$ cat config.mk
export PLATFORM = asap7
export DESIGN_NAME = one_port_mem_arbiter_2048_8_flat
export DESIGN_NICKNAME = d
export VERILOG_FILES = /design/src/rtl/one_port_mem_arbiter_2048_8_if.sv /design/src/rtl/one_port_mem_arbiter_2048_8.sv /design/src/flat_wrapper.sv
export SDC_FILE = /design/constraint.sdc
export NUM_CORES = 1
export LEC_CHECK = 0
export ABC_AREA = 0
export BUFFER_PORTS_ARGS = -buffer_cell BUFx4_ASAP7_75t_R
export CAP_MARGIN = 20
export CORE_ASPECT_RATIO = 1.4
export CORE_MARGIN = 0.75
export CORE_UTILIZATION = 35
export CORNER = BC
export CTS_BUF_LIST = BUFx8_ASAP7_75t_R BUFx16f_ASAP7_75t_R
export DETAILED_ROUTE_END_ITERATION = 8
export PLACE_DENSITY = 0.71
export SETUP_SLACK_MARGIN = 10.0
export SLEW_MARGIN = 10
export SYNTH_ARGS = -nofsm -noshare
export SYNTH_HDL_FRONTEND = slang
export SYNTH_SLANG_ARGS = --single-unit
$ cat constraint.sdc
# times in ps, capacitances in fF
create_clock -name CLK -period 360 [get_ports CLK]
set_input_delay 90 -clock CLK [delete_from_list [all_inputs] [get_ports CLK]]
set_output_delay 90 -clock CLK [all_outputs]
set_load 1 [all_outputs]
$ cat src/rtl/one_port_mem_arbiter_2048_8_if.sv
// Client-side bundle for the two-port arbiter: request/ready handshake and read responses.
// The client drives the master side; the arbiter implements the slave side.
interface one_port_mem_arbiter_2048_8_if #(
    parameter int ADDR_W = 11,
    parameter int DATA_W = 8
);
    logic              req0_valid;
    logic              req0_ready;
    logic              req0_we;
    logic [ADDR_W-1:0] req0_addr;
    logic [DATA_W-1:0] req0_wdata;
    logic              rsp0_valid;
    logic [DATA_W-1:0] rsp0_rdata;

    logic              req1_valid;
    logic              req1_ready;
    logic              req1_we;
    logic [ADDR_W-1:0] req1_addr;
    logic [DATA_W-1:0] req1_wdata;
    logic              rsp1_valid;
    logic [DATA_W-1:0] rsp1_rdata;

    modport master (
        output req0_valid, req0_we, req0_addr, req0_wdata,
        output req1_valid, req1_we, req1_addr, req1_wdata,
        input  req0_ready, rsp0_valid, rsp0_rdata,
        input  req1_ready, rsp1_valid, rsp1_rdata
    );

    modport slave (
        input  req0_valid, req0_we, req0_addr, req0_wdata,
        input  req1_valid, req1_we, req1_addr, req1_wdata,
        output req0_ready, rsp0_valid, rsp0_rdata,
        output req1_ready, rsp1_valid, rsp1_rdata
    );
endinterface

$ cat src/rtl/one_port_mem_arbiter_2048_8.sv
// Shares one single-port 2048x8 macro between two clients: clears it after reset,
// then grants one access per cycle (round-robin or fixed priority) and steers read data back.
module one_port_mem_arbiter_2048_8 #(
    parameter int              ADDR_W     = 11,
    parameter int              DATA_W     = 8,
    parameter int              INIT_EN    = 1,
    parameter logic [DATA_W-1:0] INIT_VALUE = 8'h00,
    parameter int              FIXED_PRI  = 0
) (
    input  logic              CLK,
    input  logic              RST,
    one_port_mem_arbiter_2048_8_if.slave bus,
    output logic              init_done,
    output logic [ADDR_W-1:0] mem_A,
    output logic [DATA_W-1:0] mem_D,
    output logic              mem_CEN,
    output logic              mem_WEN,
    output logic              mem_OEN,
    input  logic [DATA_W-1:0] mem_Q
);
    typedef enum logic {ST_INIT, ST_RUN} state_t;

    state_t            state_reg;
    logic [ADDR_W-1:0] clr_addr_reg;
    logic              last_reg;      // 1 = port 1 was granted most recently
    logic [ADDR_W-1:0] mem_a_reg;
    logic [DATA_W-1:0] mem_d_reg;

    logic [1:0]        req_valid;
    logic [1:0]        req_we;
    logic [ADDR_W-1:0] req_addr [2];
    logic [DATA_W-1:0] req_wdata [2];
    logic [1:0]        rsp_valid;
    logic [DATA_W-1:0] rsp_rdata [2];

    logic              run_en;
    logic              clr_en;
    logic              tie_to_0;
    logic [1:0]        grant;
    logic              win;
    logic              access;
    logic [ADDR_W-1:0] acc_a;
    logic [DATA_W-1:0] acc_d;

    always_comb begin
        req_valid    = {bus.req1_valid, bus.req0_valid};
        req_we       = {bus.req1_we, bus.req0_we};
        req_addr[0]  = bus.req0_addr;
        req_addr[1]  = bus.req1_addr;
        req_wdata[0] = bus.req0_wdata;
        req_wdata[1] = bus.req1_wdata;
    end

    // RST gates pins combinationally so nothing reaches the macro while reset is held.
    always_comb begin
        run_en   = ~RST & ((state_reg == ST_RUN) | (INIT_EN == 0));
        clr_en   = ~RST & (state_reg == ST_INIT) & (INIT_EN != 0);
        tie_to_0 = (FIXED_PRI != 0) | last_reg;
        grant    = 2'b00;
        if (run_en) begin
            if (req_valid[0] && (!req_valid[1] || tie_to_0)) begin
                grant = 2'b01;
            end else if (req_valid[1]) begin
                grant = 2'b10;
            end
        end
        win    = grant[1];
        access = clr_en | (|grant);
        acc_a  = clr_en ? clr_addr_reg : req_addr[win];
        acc_d  = clr_en ? INIT_VALUE : req_wdata[win];
    end

    assign mem_A     = access ? acc_a : mem_a_reg;
    assign mem_D     = access ? acc_d : mem_d_reg;
    assign mem_CEN   = ~access;
    assign mem_WEN   = clr_en ? 1'b0 : ((|grant) ? ~req_we[win] : 1'b1);
    assign mem_OEN   = 1'b0;
    assign init_done = run_en;

    always_ff @(posedge CLK) begin
        if (RST) begin
            state_reg    <= ST_INIT;
            clr_addr_reg <= '0;
            last_reg     <= 1'b1;
            mem_a_reg    <= '0;
            mem_d_reg    <= '0;
        end else begin
            if (access) begin
                mem_a_reg <= acc_a;
                mem_d_reg <= acc_d;
            end
            if (clr_en) begin
                clr_addr_reg <= clr_addr_reg + 1'b1;
                if (clr_addr_reg == '1) begin
                    state_reg <= ST_RUN;
                end
            end
            if (INIT_EN == 0) begin
                state_reg <= ST_RUN;
            end
            if (|grant) begin
                last_reg <= win;
            end
        end
    end

    // The macro registers Q, so a read granted now is answered next cycle.
    for (genvar gi = 0; gi < 2; gi++) begin : g_rsp
        logic rd_port_reg;
        always_ff @(posedge CLK) begin
            if (RST) begin
                rd_port_reg <= 1'b0;
            end else begin
                rd_port_reg <= grant[gi] & ~req_we[gi];
            end
        end
        assign rsp_valid[gi] = rd_port_reg & ~RST;
        assign rsp_rdata[gi] = rsp_valid[gi] ? mem_Q : '0;
    end

    assign bus.req0_ready = grant[0];
    assign bus.req1_ready = grant[1];
    assign bus.rsp0_valid = rsp_valid[0];
    assign bus.rsp1_valid = rsp_valid[1];
    assign bus.rsp0_rdata = rsp_rdata[0];
    assign bus.rsp1_rdata = rsp_rdata[1];
endmodule

$ cat src/flat_wrapper.sv
// flat-port wrapper written by rule: the top's interface ports become plain ports
module one_port_mem_arbiter_2048_8_flat 
#(
    parameter int              ADDR_W     = 11,
    parameter int              DATA_W     = 8,
    parameter int              INIT_EN    = 1,
    parameter logic [DATA_W-1:0] INIT_VALUE = 8'h00,
    parameter int              FIXED_PRI  = 0
)
  (CLK, RST, init_done, mem_A, mem_D, mem_CEN, mem_WEN, mem_OEN, mem_Q, bus_req0_valid, bus_req0_we, bus_req0_addr, bus_req0_wdata, bus_req1_valid, bus_req1_we, bus_req1_addr, bus_req1_wdata, bus_req0_ready, bus_rsp0_valid, bus_rsp0_rdata, bus_req1_ready, bus_rsp1_valid, bus_rsp1_rdata);
  one_port_mem_arbiter_2048_8_if #(.ADDR_W(ADDR_W), .DATA_W(DATA_W)) bus_i ();
  input  logic CLK;
  input  logic RST;
  output logic init_done;
  output logic [ADDR_W-1:0] mem_A;
  output logic [DATA_W-1:0] mem_D;
  output logic mem_CEN;
  output logic mem_WEN;
  output logic mem_OEN;
  input  logic [DATA_W-1:0] mem_Q;
  input wire logic [$bits(bus_i.req0_valid)-1:0] bus_req0_valid;
  input wire logic [$bits(bus_i.req0_we)-1:0] bus_req0_we;
  input wire logic [$bits(bus_i.req0_addr)-1:0] bus_req0_addr;
  input wire logic [$bits(bus_i.req0_wdata)-1:0] bus_req0_wdata;
  input wire logic [$bits(bus_i.req1_valid)-1:0] bus_req1_valid;
  input wire logic [$bits(bus_i.req1_we)-1:0] bus_req1_we;
  input wire logic [$bits(bus_i.req1_addr)-1:0] bus_req1_addr;
  input wire logic [$bits(bus_i.req1_wdata)-1:0] bus_req1_wdata;
  output wire logic [$bits(bus_i.req0_ready)-1:0] bus_req0_ready;
  output wire logic [$bits(bus_i.rsp0_valid)-1:0] bus_rsp0_valid;
  output wire logic [$bits(bus_i.rsp0_rdata)-1:0] bus_rsp0_rdata;
  output wire logic [$bits(bus_i.req1_ready)-1:0] bus_req1_ready;
  output wire logic [$bits(bus_i.rsp1_valid)-1:0] bus_rsp1_valid;
  output wire logic [$bits(bus_i.rsp1_rdata)-1:0] bus_rsp1_rdata;
  assign bus_i.req0_valid = bus_req0_valid;
  assign bus_i.req0_we = bus_req0_we;
  assign bus_i.req0_addr = bus_req0_addr;
  assign bus_i.req0_wdata = bus_req0_wdata;
  assign bus_i.req1_valid = bus_req1_valid;
  assign bus_i.req1_we = bus_req1_we;
  assign bus_i.req1_addr = bus_req1_addr;
  assign bus_i.req1_wdata = bus_req1_wdata;
  assign bus_req0_ready = bus_i.req0_ready;
  assign bus_rsp0_valid = bus_i.rsp0_valid;
  assign bus_rsp0_rdata = bus_i.rsp0_rdata;
  assign bus_req1_ready = bus_i.req1_ready;
  assign bus_rsp1_valid = bus_i.rsp1_valid;
  assign bus_rsp1_rdata = bus_i.rsp1_rdata;
  one_port_mem_arbiter_2048_8 #(.ADDR_W(ADDR_W), .DATA_W(DATA_W), .INIT_EN(INIT_EN), .INIT_VALUE(INIT_VALUE), .FIXED_PRI(FIXED_PRI)) u_core (.CLK(CLK), .RST(RST), .bus(bus_i), .init_done(init_done), .mem_A(mem_A), .mem_D(mem_D), .mem_CEN(mem_CEN), .mem_WEN(mem_WEN), .mem_OEN(mem_OEN), .mem_Q(mem_Q));
endmodule
==> results of run 1 <==
## power by group
group,switching (mW),internal [mW],total (mW)
clock,0.0500,0.0999,0.150
sequential,0.00153,0.145,0.146
combinational,0.0149,0.0250,0.0399
## logic make-up (layout without fill, tap and decap cells)
kind of cell / count (synthesis) / in the layout / share of synthesized area
AOI/OAI and AO/OA: 49 / 49 / 0.225
buffers and inverters: 28 / 125 / 0.0617
xor gates and xnor gates: 4 / 4 / 0.0232
other: 1 / 1 / 0.00158
and+or+nand+nor: 95 / 95 / 0.329
DFF: 34 / 34 / 0.359
## layer usage
metal	global-route usage	vias to the layer above
M1	-	904
M2	0.148	1083
M5	0.0413	0
M7	0	-
M4	0.0266	70
M3	0.149	149
M6	0	0
## area by class of cell
class / instances / share of cell area
multi-input cells: 148 / 0.394
repair buffers: 100 / 0.251
flip-flops and latches: 34 / 0.245
well taps: 76 / 0.0547
clock buffers: 8 / 0.0346
inverters: 17 / 0.0198
tie cells: 1 / 0.00108
## Yosys cell counts, types with 2 or more instances
library cell	number	share of area
OA22x2	10	0.053
AND3x1	6	0.019
BUFx3	2	0.0063
NOR2x1	4	0.013
XOR2x2	3	0.017
INVx1	15	0.024
AND2x2	20	0.063
DFFHQNx1	34	0.36
NAND2x1	41	0.13
OR3x1	5	0.016
OAI21x1	14	0.059
OR4x1	2	0.0074
OR2x2	3	0.0095
AND2x4	8	0.042
BUFx2	8	0.021
OA21x2	2	0.0074
AO222x2	8	0.051
OR5x1	3	0.013
AO21x1	11	0.035
INVx3	2	0.0053
## placed cells by master (no fill, tap or decap), types with 2 or more instances in the layout
cell       n
OR4x1      2
BUFx3      6
AND2x4     8
INVx1     15
XOR2x2     3
DFFHQNx1  34
OAI21x1   14
INVx3      2
NAND2x1   41
AND3x1     6
OR2x2      3
BUFx8      8
BUFx4     93
OA21x2     2
AO222x2    8
OR5x1      3
OR3x1      5
OA22x2    10
AND2x2    20
AO21x1    11
NOR2x1     4
## worst max path at each step
stage / startpoint / to / depth (start not counted) / slack [ps]
CTS: RST / mem_A[1] / 9 / 22
global route: RST / mem_A[1] / 9 / 16
floorplan: RST / mem_A[0] / 8 / 50
global placement: RST / mem_A[1] / 9 / 23
finish: RST / mem_A[1] / 9 / 20
detailed placement: RST / mem_A[1] / 9 / 22
## worst max-delay path, cell delays in order
cell and delay [ps]:
BUFx4 17, OR2x6 20, AO211x2 20, INVx3 17, BUFx3 21, NAND2x1 7
AO21x1 22, NAND2x1 12, BUFx4 19
==> flow_summary.toml, run 1 <==
[placed_design]
place.gp.congestion = 0.553
dp_hpwl_um = 499
io_buffers = 93
placed_cell_area_um2 = 39.1
post-place-ws_ps = 21.7
placed_cells = 376

[grt]
grt_max_degree = 20
overflow = 0
first_global_vias = 2320
grt_pass1_wl_um = 1030
grt_usage = 0.0744

[synthesis]
yosysWarnings = 1
syn_inst = 211
synth.avg_cell_area_um2 = 0.131
synth_nets = 263
ys_seq_area_frac = 0.359
ys.flop_type = "DFFHQNx1"
syn_area_um2 = 27.6
async_reset_ff_frac = 0
synth.distinct_cells = 30
synth-seq-cells = 34

[finish]
utilization = 0.530
final_area_um2 = 40.5
regArea_um2 = 9.91
multiInputGateArea_um2 = 16.0
syn_to_final_growth_pct = 46.6
nFillCells = 415
final_cells = 384
n_antenna_cell = 0
nets = 359
drive_gt1_frac = 0.552

[critical_path]
cp.arrival_ps = 250
crit_type = "input port to output port"
r2r_cells = 5
cp-start-kind = "input port"
rr_startpoint = "u_core.clr_addr_reg[2]"
reg2reg_slack_ps = 164
rr_endpoint = "u_core.clr_addr_reg[8]"
cp_max_fo = 13
required_ps = 270
end_kind = "output port"

[clock_network]
insertion_delay_ps = 35
numCtsBuffers = 5
clock-sinks = 34
cts_setup_buffers = 0
hold_buffers = 0
cts_tree = "built"
htree_levels = 2
cts_buffer_depth = 2
cts_resized = 0
ctsRootBufferMaster = "BUFx8"
path_clk_slew_ps = 11

[timing]
post-route-min-period_ps = 340
worst_clock_skew_ps = 1.22
fin_ws_ps = 20.4
clock.fmax_ghz = 2.94
holdWs_ps = 43.2
tns_ps = 0
hold_violations = 0
finalCritPeriodShare = 0.943
relSlewSlack = 0.830
worst_pin_slew_ps = 54.5
slew_viol_final = 0
rsz0062_at_grt = "no"
setup-violations-final = 0

[floorplan]
die_x_um = 9.01
row_count = 38
dieArea_um2 = 108
die_h_um = 12.0
core_um2 = 76.5
io_pins = 95
initial_utilization = 0.361

[drt]
drt_iter0_markers = 40
routed_via_density = 5.74
num_vias = 2206
wl_m2_um = 207
top_layer = "M5"
drc = 0
final_antenna_net_count = 0
wl_per_cell_um = 1.60
routed_wl_um = 614
wl_m3_um = 301
drtPass1Iterations = 4
routed-wl-m4_um = 54

[power]
power_mw = 0.336
ir_drop_v = 0.00216
power.leakage_nw = 28.6
cellPowerDensity_nw_per_um2 = 8300

[outcome]
status = "finished, final reports clean"

[flow_run]
max-cap-violations = 0

[hold_path]
min_path_cells = 1
worst_hold_path_type = "flop to flop"
hp-start = "u_core.clr_addr_reg[10]"
whs_endpoint = "u_core.state_reg"
Power figures use the tool's default switching activity.
==> inputs of run 2 (changes only) <==
--- a/config.mk
+++ b/config.mk
@@ -12,8 +12,8 @@
 export CORE_MARGIN = 0.75
 export CORE_UTILIZATION = 35
 export CORNER = BC
-export CTS_BUF_LIST = BUFx8_ASAP7_75t_R BUFx16f_ASAP7_75t_R
 export DETAILED_ROUTE_END_ITERATION = 8
+export GPL_TIMING_DRIVEN = 0
 export PLACE_DENSITY = 0.71
 export SETUP_SLACK_MARGIN = 10.0
 export SLEW_MARGIN = 10
==> run 2 against run 1 <==
  * Critical path depth stayed put
  * Fmax is 0.18% lower
  * Routed wire length is 0.81% higher
  * Count of clock-buffer cells in the layout stayed put
  * Via count is 0.45% lower
==> flow_summary.toml, run 2 (synthesis results as in run 1) <==
[outcome]
status = "finished, final reports clean"

[grt]
overflow = 0
grt_usage = 0.0743
grt_pass1_wl_um = 1020
grt_max_degree = 11
m4_usage = 0.0258
first_global_vias = 2339
grtUsagem3 = 0.156
gr-max-usage-layer = "M3"
use_m2 = 0.139

[finish]
n_antenna_cell = 0
nets = 362
nFillCells = 434
syn_to_final_growth_pct = 44.9
layout_commonest_cell = "BUFx4"
final_cell_mix = "BUFx4 (92), NAND2x1 (41), DFFHQNx1 (34)"
final_cells = 387
drive_gt1_frac = 0.556
final_area_um2 = 40.0

[timing]
clock.fmax_ghz = 2.94
slew_viol_final = 0
finalCritPeriodShare = 0.945
setup-violations-final = 0
worst_pin_slew_ps = 49.9
rsz0062_at_grt = "no"
tns_ps = 0
holdWs_ps = 42.3
post-route-min-period_ps = 340
relSlewSlack = 0.844
worst_clock_skew_ps = 3.18
hold_violations = 0

[critical_path]
crit_type = "input port to output port"
cp_max_fo = 10
rr_startpoint = "u_core.clr_addr_reg[2]"
slowest_stage = "AO211x2"
cp-start-kind = "input port"
required_ps = 270
crit_path_frequent_cell = "NAND2x1"
critical-path-max-stage-delay_ps = 23
end_kind = "output port"
reg2reg_slack_ps = 161
cp.arrival_ps = 250
r2r_cells = 5
rr_endpoint = "u_core.clr_addr_reg[8]"
path_cells = "BUFx6f -> OR2x6 -> AO211x2 -> INVx3 -> BUFx3 -> NAND2x1 -> AO21x1 -> NAND2x1 -> BUFx4"

[floorplan]
row_count = 38
die_h_um = 12.0
io_pins = 95
dieArea_um2 = 108
die_x_um = 9.01
core_um2 = 76.5
initial_utilization = 0.361

[drt]
drt_iter0_markers = 42
routed_via_density = 5.67
drc = 0
routed_wl_um = 619
drtPass1Iterations = 3
final_antenna_net_count = 0
wl_per_cell_um = 1.60
num_vias = 2196

[clock_network]
cts_resized = 0
path_clk_slew_ps = 23
cts_tree = "built"
cts_setup_buffers = 0
htree_levels = 2
cts_buffer_depth = 2
numCtsBuffers = 5
insertion_delay_ps = 38
hold_buffers = 0
ctsRootBufferMaster = "BUFx2"
clock-sinks = 34

[power]
cellPowerDensity_nw_per_um2 = 7040
power.leakage_nw = 27.9
p_sw_mw = 0.0657
p_int_mw = 0.216
sw_frac_of_total = 0.233
ir_drop_v = 0.00195
p_clk_frac = 0.342
seqPwrFrac = 0.513
power_frac_comb = 0.144

[placed_design]
placed_cell_area_um2 = 39.2
io_buffers = 92
placed_cells = 379
place.gp.congestion = 0.540
dp_hpwl_um = 510

[hold_path]
worst_hold_path_type = "flop to flop"
hp-start = "u_core.clr_addr_reg[10]"
min_path_cells = 1
whs_endpoint = "u_core.state_reg"

[flow_run]
max-cap-violations = 0
run 2: power groups by stage:
stage | registers, mW | clock network, mW | logic [mW]
2_1_floorplan | 0.150 | 0 | 0.0157
4_1_cts | 0.145 | 0.0975 | 0.0409
3_5_place_dp | 0.151 | 0 | 0.0408
3_3_place_gp | 0.151 | 0 | 0.0405
6_report | 0.145 | 0.0966 | 0.0406
5_1_grt | 0.145 | 0.101 | 0.0422
run 2: area by class of cell:
cell class,instances,area [um2],share of cell area
Clock buffer,8,0.787,0.0197
Buffer,11,0.904,0.0226
Multi-Input combinational cell,148,16.0,0.399
Sequential cell,34,9.91,0.248
Timing Repair Buffer,92,9.39,0.235
Tap cell,76,2.22,0.0554
Inverter,17,0.802,0.0200
Tie cell,1,0.0437,0.00109
run 2: stage by stage:
stage,util,setup slack (ps),power (mW)
after floorplan,-,49.8,0.166
after global placement,0.513,20.9,0.191
after detailed placement,0.513,20.1,0.191
after CTS,0.523,19.9,0.283
after global routing,0.523,13.3,0.289
final,0.523,19.8,0.282
run 2: critical path: cells and delay by family:
kind,cells,cell delay (ps)
compound gates,2,45
simple gates,3,42
buf+inv,4,66
run 2: per-layer routing:
metal / wire length [um] / share of wire
M7: 0 / 0
M5: 51 / 0.082
M3: 316 / 0.51
M4: 43 / 0.069
M2: 207 / 0.33
M6: 0 / 0
run 2: worst max path at each step:
| stage | depth (start not counted) | slack [ps] | from | to |
|---|---|---|---|---|
| 3_3_place_gp | 8 | 21 | RST | mem_A[5] |
| 5_1_grt | 9 | 13 | RST | mem_A[5] |
| 2_1_floorplan | 8 | 50 | RST | mem_A[0] |
| 6_report | 9 | 20 | RST | mem_A[5] |
| 3_5_place_dp | 9 | 20 | RST | mem_A[5] |
| 4_1_cts | 9 | 20 | RST | mem_A[5] |
==> inputs of run 3 (changes only) <==
--- a/config.mk
+++ b/config.mk
@@ -9,12 +9,12 @@
 export BUFFER_PORTS_ARGS = -buffer_cell BUFx4_ASAP7_75t_R
 export CAP_MARGIN = 20
 export CORE_ASPECT_RATIO = 1.4
-export CORE_MARGIN = 0.75
-export CORE_UTILIZATION = 35
+export CORE_MARGIN = 1
+export CORE_UTILIZATION = 50
 export CORNER = BC
 export DETAILED_ROUTE_END_ITERATION = 8
 export GPL_TIMING_DRIVEN = 0
-export PLACE_DENSITY = 0.71
+export PLACE_DENSITY = 0.92
 export SETUP_SLACK_MARGIN = 10.0
 export SLEW_MARGIN = 10
 export SYNTH_ARGS = -nofsm -noshare
==> run 3 against run 2 <==
  * Via count is 3.6% higher
  * Register-to-register slack hardly changed
  * Design area is 1.5% lower
  * Critical endpoint is now mem_A[0]
==> flow_summary.toml, run 3 (synthesis results as in run 1) <==
[critical_path]
end_kind = "output port"
worst-path-stages = 9
worst-path-buf-inv = 4
critPathTopFamily = "buffers and inverters"
crit_start = "RST"
path_cells = "BUFx6f -> OR2x6 -> AO211x2 -> INVx3 -> BUFx3 -> NAND2x1 -> AO32x1 -> OAI21x1 -> BUFx4"
r2r_cells = 5
crit_type = "input port to output port"
required_ps = 270
slowest_stage = "AO32x1"
cp_max_fo = 10
cp-start-kind = "input port"
rr_startpoint = "u_core.clr_addr_reg[2]"
cp.arrival_ps = 251
critical-path-max-stage-delay_ps = 29

[grt]
grt_max_degree = 11
overflow = 0
first_global_vias = 2260
grt_pass1_wl_um = 991
grt_usage = 0.0887

[finish]
nets = 362
layout_commonest_cell = "BUFx4"
n_antenna_cell = 0
syn_to_final_growth_pct = 42.7
final_cell_mix = "BUFx4 (92), NAND2x1 (41), DFFHQNx1 (34)"
drive_gt1_frac = 0.555
final_cells = 374

[timing]
setup-violations-final = 0
slew_viol_final = 0
post-route-min-period_ps = 341
relSlewSlack = 0.855
hold_violations = 0
finalCritPeriodShare = 0.947
tns_ps = 0
worst_pin_slew_ps = 46.5
worst_clock_skew_ps = 3.06
clock.fmax_ghz = 2.93
rsz0062_at_grt = "no"

[power]
power.leakage_nw = 27.7
ir_drop_v = 0.00169
cellPowerDensity_nw_per_um2 = 6640
power_mw = 0.262

[hold_path]
hp-start = "u_core.clr_addr_reg[10]"
worst_hold_path_type = "flop to flop"
min_path_cells = 1

[clock_network]
clock-sinks = 34
cts_setup_buffers = 0
cts_resized = 0
cts_tree = "built"
insertion_delay_ps = 38
path_clk_slew_ps = 22
hold_buffers = 0
ctsRootBufferMaster = "BUFx2"
cts_buffer_depth = 2
numCtsBuffers = 5
htree_levels = 2

[placed_design]
io_buffers = 92
placed_cells = 367
dp_hpwl_um = 516
place.gp.congestion = 0.552

[drt]
wl_per_cell_um = 1.65
final_antenna_net_count = 0
drt_iter0_markers = 19
drtPass1Iterations = 4
num_vias = 2274
routed_via_density = 6.08
drc = 0
routed_wl_um = 618

[floorplan]
initial_utilization = 0.515
row_count = 32
dieArea_um2 = 89.4
die_h_um = 10.8
io_pins = 95
core_um2 = 53.7
die_x_um = 8.28

[flow_run]
max-cap-violations = 0

[outcome]
status = "finished, final reports clean"
run 3: cell types whose count changed in the layout (fill, tap and decap cells not counted), sizes merged:
cell  delta
BUF      -2
INV      +1
run 3: final cells by class:
class	count	area, um2
multi-input combinational	148	16.0
fill	292	14.2
sequential	34	9.91
timing repair buffer	92	9.39
tap	64	1.87
buffer	11	0.904
inverter	17	0.802
clock buffer	6	0.481
clock inverter	1	0.0729
tie	1	0.0437
run 3: power by group:
part | switching [mW] | internal [mW]
sequential | 0.00153 | 0.143
clock | 0.0493 | 0.0269
combinational | 0.0153 | 0.0255
total | 0.0662 | 0.196
run 3: layer usage:
layer / routed length [um] / vias to the layer above / share of wire / track usage
M7: 0 / - / 0 / 0
M3: 306 / 158 / 0.50 / 0.189
M5: 65 / 0 / 0.11 / 0.0457
M6: 0 / 0 / 0 / 0
M2: 180 / 1133 / 0.29 / 0.153
M4: 66 / 74 / 0.11 / 0.0455
M1: - / 909 / - / -
run 3: path summary, 6_finish.rpt:
kind / slack [ps] / to
max: 19 / mem_A[0]
min: 44 / u_core.state_reg
max reg2reg: 161 / u_core.clr_addr_reg[8]
min reg2reg: 44 / u_core.state_reg
run 3: per-stage QoR:
stage	area, um2	util	worst slack [ps]	hold WS, ps
floorplan	27.6	-	49.8	41.3
global placement	38.9	0.725	22.7	42.8
detailed placement	38.9	0.725	21.6	43.0
CTS	39.4	0.735	20.3	43.7
global route	39.4	0.735	13.3	44.3
finish	39.4	0.735	19.2	43.6
